==> config.mk <==
export PLATFORM = asap7
export DESIGN_NAME = panel_ctrl
export DESIGN_NICKNAME = d
export VERILOG_FILES = /design/src/rtl/panel_ctrl.sv
export SDC_FILE = /design/constraint.sdc
export NUM_CORES = 1
export LEC_CHECK = 0
export BUFFER_PORTS_ARGS = -buffer_cell BUFx2_ASAP7_75t_R
export CAP_MARGIN = 20
export CORE_AREA = 0.8 0.8 11.9 14.3
export CORNER = BC
export CTS_BUF_LIST = BUFx8_ASAP7_75t_R
export DETAILED_ROUTE_END_ITERATION = 6
export DIE_AREA = 0 0 12.7 15.1
export PLACE_DENSITY = 0.73
export RECOVER_POWER = 25
export SETUP_SLACK_MARGIN = 40.0
export SKIP_CTS_REPAIR_TIMING = 1
export SLEW_MARGIN = 20
export SYNTH_ARGS = -nofsm -noshare
export SYNTH_HDL_FRONTEND = slang
export SYNTH_SLANG_ARGS = --single-unit
==> constraint.sdc <==
# times in ps, capacitances in fF
create_clock -name SYSCLK -period 450 [get_ports SYSCLK]
set_input_delay 67.5 -clock SYSCLK [delete_from_list [all_inputs] [get_ports SYSCLK]]
set_output_delay 67.5 -clock SYSCLK [all_outputs]
set_load 0.5 [all_outputs]
==> src/rtl/panel_ctrl.sv <==
// Front-panel controller. It synchronizes and debounces the five panel switches
// and turns each accepted rising edge into a one-cycle event. A small FSM then
// gates the CPU microcycle enable for RUN, HALT, single-microcycle step,
// single-instruction step and a timed CLEAR pulse.
//
// Ports:
//   SYSCLK, RESET_n             clock, asynchronous active-low reset
//   sw_CLEAR/RUN/HALT/STEPM/STEPI  raw bouncy panel switches (active-high)
//   cycleDone, instDone, hltExec   one-cycle status pulses from the CPU
//   pClear, pMcEnable, pRunning    registered CPU controls / RUN lamp
//   pState                         registered state code
module panel_ctrl #(
  parameter int unsigned DEBOUNCE     = 16,
  parameter int unsigned CLEAR_CYCLES = 4
) (
  input  logic       SYSCLK,
  input  logic       RESET_n,
  input  logic       sw_CLEAR,
  input  logic       sw_RUN,
  input  logic       sw_HALT,
  input  logic       sw_STEPM,
  input  logic       sw_STEPI,
  input  logic       cycleDone,
  input  logic       instDone,
  input  logic       hltExec,
  output logic       pClear,
  output logic       pMcEnable,
  output logic       pRunning,
  output logic [2:0] pState
);

  typedef enum logic [2:0] {
    StIdle    = 3'd0,
    StRun     = 3'd1,
    StHalting = 3'd2,
    StStepm   = 3'd3,
    StStepi   = 3'd4,
    StClr     = 3'd5
  } state_e;

  localparam logic [15:0] DbLast  = 16'(DEBOUNCE - 1);
  localparam logic [7:0]  ClrLoad = 8'(CLEAR_CYCLES - 1);

  // Bit order doubles as priority order: lower index wins.
  logic [4:0] sw_raw;
  assign sw_raw = {sw_STEPM, sw_STEPI, sw_RUN, sw_HALT, sw_CLEAR};

  logic [4:0]  sync1_q, sync2_q, acc_q, acc_dly_q, ev_q;
  logic [15:0] cnt_q [5];

  always_ff @(posedge SYSCLK or negedge RESET_n) begin
    if (!RESET_n) begin
      sync1_q   <= '0;
      sync2_q   <= '0;
      acc_q     <= '0;
      acc_dly_q <= '0;
      ev_q      <= '0;
      for (int i = 0; i < 5; i++) cnt_q[i] <= '0;
    end else begin
      sync1_q   <= sw_raw;
      sync2_q   <= sync1_q;
      acc_dly_q <= acc_q;
      ev_q      <= acc_q & ~acc_dly_q;
      for (int i = 0; i < 5; i++) begin
        if (sync2_q[i] == acc_q[i]) begin
          cnt_q[i] <= '0;
        end else if (cnt_q[i] == DbLast) begin
          cnt_q[i] <= '0;
          acc_q[i] <= sync2_q[i];
        end else begin
          cnt_q[i] <= cnt_q[i] + 16'd1;
        end
      end
    end
  end

  // CLEAR is handled before the case, so only the lower events need masking.
  logic ev_clear, ev_halt, ev_run, ev_stepi, ev_stepm;
  assign ev_clear = ev_q[0];
  assign ev_halt  = ev_q[1];
  assign ev_run   = ev_q[2] & ~ev_q[1];
  assign ev_stepi = ev_q[3] & ~|ev_q[2:1];
  assign ev_stepm = ev_q[4] & ~|ev_q[3:1];

  state_e     state_q, state_d;
  logic [7:0] clr_q, clr_d;

  always_comb begin
    state_d = state_q;
    clr_d   = clr_q;
    if (ev_clear) begin
      state_d = StClr;
      clr_d   = ClrLoad;
    end else begin
      case (state_q)
        StIdle: begin
          if (ev_run)        state_d = StRun;
          else if (ev_stepi) state_d = StStepi;
          else if (ev_stepm) state_d = StStepm;
        end
        StRun: begin
          if (hltExec)      state_d = StIdle;
          else if (ev_halt) state_d = StHalting;
        end
        StHalting: if (instDone || hltExec) state_d = StIdle;
        StStepm:   if (ev_halt || cycleDone) state_d = StIdle;
        StStepi:   if (ev_halt || instDone) state_d = StIdle;
        StClr: begin
          if (clr_q == 8'd0) state_d = StIdle;
          else               clr_d   = clr_q - 8'd1;
        end
        default: state_d = StIdle;
      endcase
    end
  end

  // Outputs are decoded from the next state so they line up with pState.
  logic clear_d, mc_d, run_d;
  always_comb begin
    clear_d = (state_d == StClr);
    mc_d    = (state_d == StRun) || (state_d == StHalting) ||
              (state_d == StStepm) || (state_d == StStepi);
    run_d   = (state_d == StRun) || (state_d == StHalting);
  end

  always_ff @(posedge SYSCLK or negedge RESET_n) begin
    if (!RESET_n) begin
      state_q   <= StIdle;
      clr_q     <= '0;
      pClear    <= 1'b0;
      pMcEnable <= 1'b0;
      pRunning  <= 1'b0;
    end else begin
      state_q   <= state_d;
      clr_q     <= clr_d;
      pClear    <= clear_d;
      pMcEnable <= mc_d;
      pRunning  <= run_d;
    end
  end

  assign pState = state_q;

endmodule
# == Yosys cells after proc, flatten, opt, wreduce, memory -nomap -nowiden ==
# Cells that the tools add are included.
# totals
ff_bits,119
latchBits,0
ram_bits,0
romBits,0
out_inout_bits,6
wordCells,100
memories,0
# classes
add_sub_neg,6
n_mul,0
div,0
n_lt_le_gt_ge,0
n_eq_ne,21
n_shift,0
mux,24
bitwise,11
n_reduce_logical,19
# op_table
operator,count
16-bit 2-to-1 mux,10
16-bit by 1-bit adder with 16-bit output (second input constant),5
16-bit by 4-bit == test with 1-bit output (second input constant),5
3-bit 2-to-1 mux,10
8-bit 2-to-1 mux,3
3-bit one-hot mux with 6 select lines,1
3-bit by 2-bit == test with 1-bit output (second input constant),4
3-bit == test (second input constant),4
2-bit AND reduction,6
8-bit logical NOT,1
8-bit by 1-bit subtractor with 8-bit output (second input constant),1
3-bit by 1-bit == test with 1-bit output (second input constant),2
1-bit logical OR,6
1-bit inverter,6
5-bit AND,1
1-bit == test,5
5-bit inverter,1
1-bit AND,3
3-bit logical NOT,1
3-bit OR reduction,1
1-bit logical NOT,2
2-bit != test (second input constant),1
2-bit nonzero test,1
2-bit OR reduction,1

# == Longest topological paths before layout ==
# Gate-level depths: netlist of the first run.
# depth
word_depth,12
depth_mapped,6
mapped_depth_nobuf,5

# == Worst setup path after synthesis of the first run ==
# OpenSTA, ideal clock, no wires.
# synth_path
path_kind,flip-flop to flip-flop
start,register cnt_q[0] in the netlist's numbering
end,register cnt_q[15] in the netlist's numbering
setup_ps,14.8
arrival_ps,226.3
required_time_ps,435.2
slack_ps,208.9
stages_incl_launch_ff,6
path_buffers,0
synth_period_minus_slack_ps,241.1
cell_sequence,DFFASRHQNx1 OR5x1 OR5x1 OR5x1 XOR2x2 AND3x2
# synth_between
elab_chain_cells,3
word_cells_on_any_way,4
classes_between,add/sub: 1; eq/ne: 1; mux: 2
# synth_lines
item,line,text
"start, declared",49,logic [15:0] cnt_q [5];
"start signal, assigned by index",71,cnt_q[i] <= cnt_q[i] + 16'd1;
16-bit by 1-bit adder with 16-bit output or 16-bit by 4-bit == test with 1-bit output (tied branches),"71, 67",
16-bit 2-to-1 mux *,67,end else if (cnt_q[i] == DbLast) begin
16-bit 2-to-1 mux *,65,if (sync2_q[i] == acc_q[i]) begin
# Mark *: on every way between the ends. The rest lies on a longest branch, timed or not.
# A chain may end at the register's enable or synchronous reset.

# == Worst setup path in the final report of the first run ==
# layout_path
start,register cnt_q[64] in the netlist's numbering
end,register cnt_q[79] in the netlist's numbering
# The elaborated chain is that of the path after synthesis.

==> flow_metrics.env, run 1 <==
export IMPL_max_slew_margin_pct=34.95
export IMPL_tritoncts="built"
export IMPL_wl_per_cell_um=1.569
export IMPL_synth_top_area_share_pct=57.05
export IMPL_avgSynthCellArea_um2=0.1651
export IMPL_clk_latency_ps=47
export IMPL_hp_class="input port to register"
export IMPL_crit_top_cell="OR5x1"
export IMPL_crit_arrival_ps=288
export IMPL_seq_power_share_pct=36.7
export IMPL_reg2reg_depth=5
export IMPL_setup_viol=0
export IMPL_yosys_area_top_type="DFFASRHQNx1"
export IMPL_layout_drive_gt1_share_pct=21.82
export IMPL_io_pin_count=16
export IMPL_criticalPathCategory="register to register"
export IMPL_slew_viol_final=0
export IMPL_cp_cell_sequence="OR5x1 -> OR5x1 -> OR5x1 -> XOR2x2 -> AND3x2"
export IMPL_yosys_warnings=1
export IMPL_status="complete, no violations"
export IMPL_critPathCaptureType="register"
export IMPL_area_growth_pct=16.58
export IMPL_fmax_mhz=3905
export IMPL_fin_ws_ps=193.9
export IMPL_vdd_drop_max_v=0.004832
export IMPL_drt_iter0_markers=123
export IMPL_power_switching_uw=207.5
export IMPL_synthesis_area_um2=79.07
export IMPL_diodes=0
export IMPL_mostFrequentLayoutCells="119 x DFFASRHQNx1, 119 x TIEHIx1, 59 x AND3x1"
export IMPL_clock_path_buffers=2
export IMPL_tightest_slew_ps=208.2
export IMPL_routed_wl_um=1153
export IMPL_crit_cells=5
export IMPL_synth_seq_cells=119
export IMPL_async_flop_share_pct=100.0
export IMPL_dp_hpwl_um=803.9
export IMPL_p_int_uw=507.6
export IMPL_vias=4795
export IMPL_p_clk_share_pct=53.2
export IMPL_cp_max_fo=6
export IMPL_synth_cell_type_count=28
export IMPL_leakage_nw=40.69
export IMPL_placement_io_buffers=15
export IMPL_preCtsSetupSlack_ps=201.4
export IMPL_crit_path_top_delay_cell="DFFASRHQNx1"
export IMPL_hold_viol=0
export IMPL_grt_max_degree=62
export IMPL_grt_pass1_vias=4495
export IMPL_routabilityCongestion=0.5461
export IMPL_power_uw=715.1
export IMPL_required_ps=481
export IMPL_yosysSeqAreaShare_pct=57.05
export IMPL_slowest_delay_ps=54
export IMPL_start_util_pct=53.99
export IMPL_period_share_pct=56.90
export IMPL_cts_root_buf="BUFx8"
export IMPL_cts_htree_levels=4
export IMPL_skew_ps=3.303
export IMPL_p_sw_share_pct=29.01
export IMPL_period_needed_ps=256.1
export IMPL_ant_nets=0
export IMPL_gr_total_overflow=0
export IMPL_coreArea_um2=146.5
export IMPL_p_per_area_mw_per_mm2=7759
export IMPL_rows=49
export IMPL_die_w_um=12.70
export IMPL_track_usage_pct=7.624
export IMPL_dieArea_um2=191.8
export IMPL_cts_clk_slew_worst_paths_ps=12
export IMPL_grt_setup_unrepaired="no"
export IMPL_pwr_share_comb_pct=10.1
export IMPL_grt_pass1_wl_um=1961
export IMPL_cap_violations=0
export IMPL_synthCells=479
export IMPL_path_buf_inv=0
export IMPL_die_h_um=15.10
export IMPL_numCtsBuffers=17
export IMPL_drcViolationCount=0
export IMPL_final_nets=634
export IMPL_clock_sinks=119
export IMPL_drt_vias_per_instance=6.524
export IMPL_critical_path_top_delay_family="simple AND/OR/NAND/NOR gates"
export IMPL_whs_path_depth=1
export IMPL_critPathLaunchType="register"
export IMPL_fin_setup_tns_ps=0
export IMPL_dr_pass1_iters=4
export IMPL_yosys_top_cells_area="DFFASRHQNx1 57%, AND3x1 6.5%, NAND2x1 6.3%"
export IMPL_synthFlopType="DFFASRHQNx1"
kinds of logic (layout without fill, tap and decap cells):
group                     after synthesis  after routing  synth area share, %
AOI/OAI and AO/OA                      38             38                5.716
xor gates and xnor gates               28             28                5.680
buffers and inverters                  43             83                2.711
DFF                                   119            119                57.05
other                                   1            119              0.05532
and+or+nand+nor                       250            250                28.78
synth_stat cells, drive strengths merged, types with 2 or more instances:
cell / number
AND2: 33
AND3: 61
AND4: 21
AO21: 3
AO22: 2
AO221: 2
AOI21: 2
BUF: 9
DFFASRHQN: 119
INV: 34
NAND2: 57
NOR2: 4
OA21: 6
OA211: 3
OAI21: 16
OR2: 19
OR3: 32
OR4: 11
OR5: 11
XNOR2: 3
XOR2: 25
per-stage QoR:
step                util (%)  hold slack, ps  cells  cell area, µm²
global route           62.94           17.00    735           92.17
finish                 62.94           19.41    735           92.17
global placement       59.88           31.11    703           87.70
floorplan                  -           30.83    597           84.23
CTS                    62.94           18.85    735           92.17
detailed placement     59.88           31.12    703           87.70
state kept, by name (all words and copies together) (netlist names):
| signal | count |
|---|---|
| acc_dly_q | 5 |
| acc_q | 5 |
| clr_q | 8 |
| cnt_q | 80 |
| ev_q | 5 |
| pClear | 1 |
| pMcEnable | 1 |
| pRunning | 1 |
| pState | 3 |
| sync1_q | 5 |
| sync2_q | 5 |
final cells by class:
class | count | area [µm²]
clock buffers | 22 | 3.849
clock inverters | 10 | 0.6269
fillers | 774 | 54.28
inverters | 34 | 1.487
multi-input cells | 316 | 31.77
flip-flops and latches | 119 | 45.11
well taps | 98 | 2.858
tie cells | 119 | 5.205
repair buffers | 17 | 1.268
power groups by stage:
stage | Clock [mW] | Sequential, mW | Combinational, mW
2_1_floorplan | 0 | 0.266 | 0.0554
3_3_place_gp | 0 | 0.267 | 0.0709
3_5_place_dp | 0 | 0.267 | 0.0718
4_1_cts | 0.384 | 0.262 | 0.0721
5_1_grt | 0.397 | 0.263 | 0.0766
6_report | 0.380 | 0.262 | 0.0726
routing by layer:
metal	wire length [µm]	part of all wire, %	track usage, %	vias to the layer above
M7	0	0	0	-
M5	22	1.9	2.260	0
M3	644	56	16.76	187
M1	-	-	-	1821
M6	0	0	0	0
M4	69	6.0	2.140	22
M2	416	36	15.95	2765
final timing paths:
path / end / start / slack, ps
max: cnt_q[79] / cnt_q[64] / 194
min: sync1_q[0] / sw_CLEAR / 19
max reg2reg: cnt_q[79] / cnt_q[64] / 194
min reg2reg: sync2_q[3] / sync1_q[3] / 31
max in group asynchronous: cnt_q[19] / RESET_n / 287
min in group asynchronous: cnt_q[8] / RESET_n / 54
Power figures use the tool's default switching activity.
==> inputs of run 2 (changes only) <==
Settings changed: ABC_AREA set to 1, CORE_AREA 0.8 0.8 11.9 14.3 to 0.8 0.8 12.6 15.1, DIE_AREA 0 0 12.7 15.1 to 0 0 13.4 15.9, PLACE_DENSITY 0.73 to 0.72.
Clock period 450 ps to 250 ps, I/O delays scaled along.
==> flow_metrics.env, run 2 <==
export IMPL_critical_path_top_delay_family="simple AND/OR/NAND/NOR gates"
export IMPL_synthTopCellsByCount="119 x DFFASRHQNx1, 98 x INVx1, 76 x NAND2x1"
export IMPL_clk_latency_ps=47
export IMPL_layout_drive_gt1_share_pct=19.85
export IMPL_crit_end="cnt_q[79]"
export IMPL_diodes=0
export IMPL_period_needed_ps=200.6
export IMPL_tritoncts="built"
export IMPL_r2r_start="cnt_q[64]"
export IMPL_synth_cell_type_count=30
export IMPL_track_usage_pct=7.954
export IMPL_yosys_top_cells_area="DFFASRHQNx1 51%, NAND2x1 7.5%, NOR2x1 6.1%"
export IMPL_numCtsBuffers=17
export IMPL_skew_ps=3.375
export IMPL_avgSynthCellArea_um2=0.1455
export IMPL_slew_viol_final=0
export IMPL_clock_path_buffers=2
export IMPL_synth_most_common_cell="DFFASRHQNx1"
export IMPL_gr_total_overflow=0
export IMPL_yosys_warnings=1
export IMPL_max_slew_margin_pct=61.42
export IMPL_grt_pass1_wl_um=2238
export IMPL_timing_rr_end="cnt_q[79]"
export IMPL_drcViolationCount=0
export IMPL_wl_m2_um=482
export IMPL_fin_util_pct=62.66
export IMPL_status="complete, no violations"
export IMPL_cp_cell_sequence="NOR2x2 -> NAND2x2 -> NOR2x2 -> NAND2x2 -> NOR2x2 -> NAND2x2 -> INVx3 -> NAND2x2 -> OAI21x1 -> NOR2x2"
export IMPL_synth_seq_cells=119
export IMPL_clock_sinks=119
export IMPL_largest_reg_flops=80
export IMPL_mostFrequentLayoutCells="119 x DFFASRHQNx1, 119 x TIEHIx1, 99 x INVx1"
export IMPL_async_flop_share_pct=100.0
export IMPL_grt_max_degree=36
export IMPL_coreArea_um2=165.3
export IMPL_area_growth_pct=16.46
export IMPL_fin_setup_tns_ps=0
export IMPL_critical_path_startpoint="cnt_q[64]"
export IMPL_reg2reg_slack_ps=49
export IMPL_grt_setup_unrepaired="no"
export IMPL_start_util_pct=53.80
export IMPL_die_w_um=13.40
export IMPL_nFillCells=863
export IMPL_hp_class="input port to async pin"
export IMPL_setup_viol=0
export IMPL_layout_cells_non_filler=890
export IMPL_crit_arrival_ps=232
export IMPL_path_buf_inv=1
export IMPL_placement_io_buffers=15
export IMPL_critPathCaptureType="register"
export IMPL_routed_wl_um=1271
export IMPL_routed_top_layer="M5"
export IMPL_yosys_area_top_type="DFFASRHQNx1"
export IMPL_required_ps=282
export IMPL_finalInstanceArea_um2=103.6
export IMPL_drt_vias_per_instance=6.060
export IMPL_final_nets=783
export IMPL_crit_path_top_delay_cell="DFFASRHQNx1"
export IMPL_p_per_area_mw_per_mm2=13020
export IMPL_leakage_nw=48.10
export IMPL_synthesis_area_um2=88.92
export IMPL_yosysSeqAreaShare_pct=50.73
export IMPL_routabilityCongestion=0.5179
export IMPL_ant_nets=0
export IMPL_rows=52
export IMPL_wl_m3_um=702
export IMPL_fmax_mhz=4986
export IMPL_critPathLaunchType="register"
export IMPL_dr_pass1_iters=4
export IMPL_vias=5393
export IMPL_cp_max_fo=4
export IMPL_power_mw=1.348
export IMPL_cts_htree_levels=4
export IMPL_reg2reg_depth=10
export IMPL_drt_iter0_markers=63
export IMPL_cap_violations=0
export IMPL_wl_per_cell_um=1.428
export IMPL_period_share_pct=80.23
export IMPL_synthCells=611
export IMPL_die_h_um=15.90
export IMPL_grt_pass1_vias=5217
export IMPL_slowest_delay_ps=55
export IMPL_io_pin_count=16
export IMPL_largest_register="cnt_q"
export IMPL_synth_top_area_share_pct=50.73
export IMPL_placedInstanceArea_um2=98.07
export IMPL_cts_clk_slew_worst_paths_ps=12
export IMPL_cts_root_buf="BUFx8"
export IMPL_synthFlopType="DFFASRHQNx1"
export IMPL_criticalPathCategory="register to register"
export IMPL_dp_cells=844
export IMPL_dp_hpwl_um=930.5
export IMPL_crit_cells=10
export IMPL_tightest_slew_ps=123.4
export IMPL_hold_viol=0
export IMPL_dr_wl_m4_um=69
export IMPL_reg_top3="cnt_q x80, clr_q x8"
export IMPL_dieArea_um2=213.1
export IMPL_vdd_drop_max_v=0.004235
==> run 2: power by group <==
part | leakage (nW) | internal [mW] | switching [mW]
logic | 32.2 | 0.0686 | 0.118
clock network | 3.70 | 0.383 | 0.299
registers | 12.2 | 0.457 | 0.0233
total | 48.1 | 0.909 | 0.439
==> run 2: cell families (layout without fill, tap and decap cells) <==
logic type      Yosys count  after routing  share of synthesized area, %
compound gates           71             71                         8.477
buf+inv                 113            170                         6.050
flops                   119            119                         50.73
simple gates            299            299                         33.25
xor+xnor                  8              8                         1.443
other cells               1            119                       0.04919
==> run 2: final cells by class <==
cell class | count | area (µm²) | share of cell area, %
clock buffer | 20 | 3.499 | 3.379
clock inverter | 12 | 0.9331 | 0.9010
inverter | 106 | 4.797 | 4.632
multi-input combinational | 378 | 38.39 | 37.07
sequential | 119 | 45.11 | 43.56
tap | 104 | 3.033 | 2.928
tie | 119 | 5.205 | 5.026
timing repair buffer | 32 | 2.595 | 2.506
==> run 2: metal layers <==
layer  GRT usage [%]  vias up
M7                 0        -
M6                 0        0
M5             1.938        0
M4             2.414       17
M3             17.25      185
M2             17.24     3058
M1                 -     2133
==> run 2: worst min-delay path by stage <==
stage | slack, ps | to | cells after the start | start
2_1_floorplan | 21 | acc_dly_q[0] | 0 | RESET_n
3_3_place_gp | 31 | sync2_q[0] | 1 | sync1_q[0]
3_5_place_dp | 32 | sync2_q[4] | 1 | sync1_q[4]
4_1_cts | -12 | sync1_q[4] | 1 | sw_STEPM
5_1_grt | 11 | sync1_q[2] | 3 | sw_RUN
6_report | 10 | cnt_q[17] | 1 | RESET_n
==> run 2: worst register-to-register path, delay by kind of cell, from the launching register on <==
| family | cells | stage delay (ps) |
|---|---|---|
| compound gates | 1 | 12 |
| buf+inv | 1 | 11 |
| flops | 1 | 55 |
| simple gates | 8 | 108 |
==> run 2: stage by stage <==
| step | worst slack [ps] | hold WS [ps] |
|---|---|---|
| final | 49.43 | 10.47 |
| after floorplan | 65.56 | 20.60 |
| after detailed placement | 44.94 | 31.59 |
| after global placement | 49.06 | 30.92 |
| after CTS | 42.28 | -11.97 |
| after global routing | 40.73 | 11.11 |
==> inputs of run 3 (changes only) <==
Settings changed: ABC_AREA 1 to 0, CORE_AREA 0.8 0.8 12.6 15.1 to 0.8 0.8 11.9 14.3, DIE_AREA 0 0 13.4 15.9 to 0 0 12.7 15.1, PLACE_DENSITY 0.72 to 0.75.
Clock period 250 ps to 180 ps, I/O delays scaled along.
==> flow_metrics.env, run 3 (same netlist as run 1, synthesis figures left out) <==
export IMPL_grt_pass1_vias=5075
export IMPL_crit_top_cell="OR5x1"
export IMPL_grt_setup_unrepaired="yes"
export IMPL_io_pin_count=16
export IMPL_worstHoldEndpoint="sync1_q[3]"
export IMPL_r2r_start="cnt_q[4]"
export IMPL_layout_cells_non_filler=863
export IMPL_critPathLaunchType="register"
export IMPL_drt_vias_per_instance=6.206
export IMPL_violations="capacitance limit, slew limit, setup timing"
export IMPL_clock_sinks=119
export IMPL_dr_pass1_iters=4
export IMPL_slew_viol_final=120
export IMPL_rows=49
export IMPL_clock_path_buffers=2
export IMPL_min_from="sw_STEPI"
export IMPL_diodes=0
export IMPL_gr_total_overflow=0
export IMPL_largest_register="cnt_q"
export IMPL_wl_m3_um=740
export IMPL_cap_violations=1
export IMPL_start_util_pct=53.99
export IMPL_cp_max_fo=4
export IMPL_period_needed_ps=214.3
export IMPL_drt_iter0_markers=163
export IMPL_routed_top_layer="M5"
export IMPL_clk_latency_ps=47
export IMPL_ant_nets=0
export IMPL_final_nets=763
export IMPL_layout_drive_gt1_share_pct=36.86
export IMPL_vias=5356
export IMPL_die_w_um=12.70
export IMPL_reg2reg_slack_ps=-34
export IMPL_dp_hpwl_um=867.2
export IMPL_setup_viol=36
export IMPL_fin_ws_ps=-34.31
export IMPL_timing_rr_end="cnt_q[15]"
export IMPL_required_ps=212
export IMPL_cts_htree_levels=4
export IMPL_drcViolationCount=0
export IMPL_routabilityCongestion=0.5458
export IMPL_tightest_slew_ps=403.6
export IMPL_crit_path_top_delay_cell="DFFASRHQNx1"
export IMPL_tritoncts="built"
export IMPL_placedInstanceArea_um2=95.59
export IMPL_whs_path_depth=3
export IMPL_reg_top3="cnt_q x80, clr_q x8"
export IMPL_grt_pass1_wl_um=2159
export IMPL_finalInstanceArea_um2=104.8
export IMPL_placement_io_buffers=15
export IMPL_crit_arrival_ps=246
export IMPL_skew_ps=2.900
export IMPL_area_growth_pct=32.58
export IMPL_mostFrequentLayoutCells="119 x DFFASRHQNx1, 119 x TIEHIx1, 111 x BUFx3"
export IMPL_cts_clk_slew_worst_paths_ps=11
export IMPL_dieArea_um2=191.8
export IMPL_dp_cells=787
export IMPL_preCtsSetupSlack_ps=-31.91
export IMPL_wl_per_cell_um=1.505
export IMPL_seq_area_um2=45.11
export IMPL_status="finished, violations left"
export IMPL_path_buf_inv=0
export IMPL_track_usage_pct=8.451
export IMPL_p_per_area_mw_per_mm2=17840
export IMPL_numCtsBuffers=17
export IMPL_slowest_delay_ps=42
export IMPL_leakage_nw=60.75
export IMPL_multi_input_area_um2=32.53
export IMPL_largest_reg_flops=80
export IMPL_grt_max_degree=120
export IMPL_vdd_drop_max_v=0.01215
export IMPL_dr_wl_m4_um=79
export IMPL_die_h_um=15.10
export IMPL_fmax_mhz=4666
export IMPL_coreArea_um2=146.5
export IMPL_cp_cell_sequence="OR5x1 -> OR5x1 -> OR5x1 -> XOR2x2 -> AND3x2"
export IMPL_max_slew_margin_pct=-26.14
export IMPL_wl_m2_um=458
export IMPL_critPathCaptureType="register"
export IMPL_routed_wl_um=1299
export IMPL_period_share_pct=119.1
export IMPL_hold_viol=0
export IMPL_reg2reg_depth=5
export IMPL_cts_root_buf="BUFx8"
export IMPL_nFillCells=709
export IMPL_criticalPathCategory="register to register"
export IMPL_hp_class="input port to register"
export IMPL_critical_path_top_delay_family="simple AND/OR/NAND/NOR gates"
-- run 3: through the flow --
| step | total power, mW | hold WS [ps] | util [%] | setup TNS, ps |
|---|---|---|---|---|
| detailed placement | 0.8802 | 28.12 | 65.27 | -347.5 |
| finish | 1.870 | 2.910 | 71.58 | -400.2 |
| global placement | 0.8754 | 28.04 | 65.27 | -321.1 |
| floorplan | 0.8062 | 10.10 | - | -682.5 |
| global route | 1.924 | 0.6571 | 71.58 | -564.1 |
| CTS | 1.848 | -22.60 | 68.38 | -449.2 |
-- run 3: layout make-up --
type	instances	area share [%]
tap	98	2.726
timing repair buffer	146	12.46
multi-input combinational	316	31.03
tie	119	4.965
sequential	119	43.03
clock inverter	8	0.5146
clock buffer	23	3.839
inverter	34	1.433
-- run 3: worst max-delay path by stage --
stage | from | end | slack [ps] | depth (start not counted)
after CTS | cnt_q[4] | cnt_q[15] | -34 | 5
after floorplan | cnt_q[65] | cnt_q[79] | -53 | 5
after global placement | cnt_q[4] | cnt_q[15] | -30 | 5
after global routing | cnt_q[4] | cnt_q[15] | -40 | 5
final | cnt_q[4] | cnt_q[15] | -34 | 5
after detailed placement | cnt_q[4] | cnt_q[15] | -32 | 5
-- run 3: worst min-delay path: cells and delay by family --
family / cells / cell delay [ps]
buffers and inverters: 3 / 34
-- run 3: report_power, final --
part           total, mW  switching, mW  internal, mW
Combinational      0.252          0.128         0.124
Clock              0.971          0.382         0.590
Sequential         0.646         0.0196         0.627
Total               1.87          0.529          1.34
-- run 3: per-layer routing --
metal	vias to the layer above	track usage [%]
M7	-	0
M6	0	0
M5	0	2.471
M4	22	2.799
M3	206	18.33
M2	3050	17.61
M1	2078	-
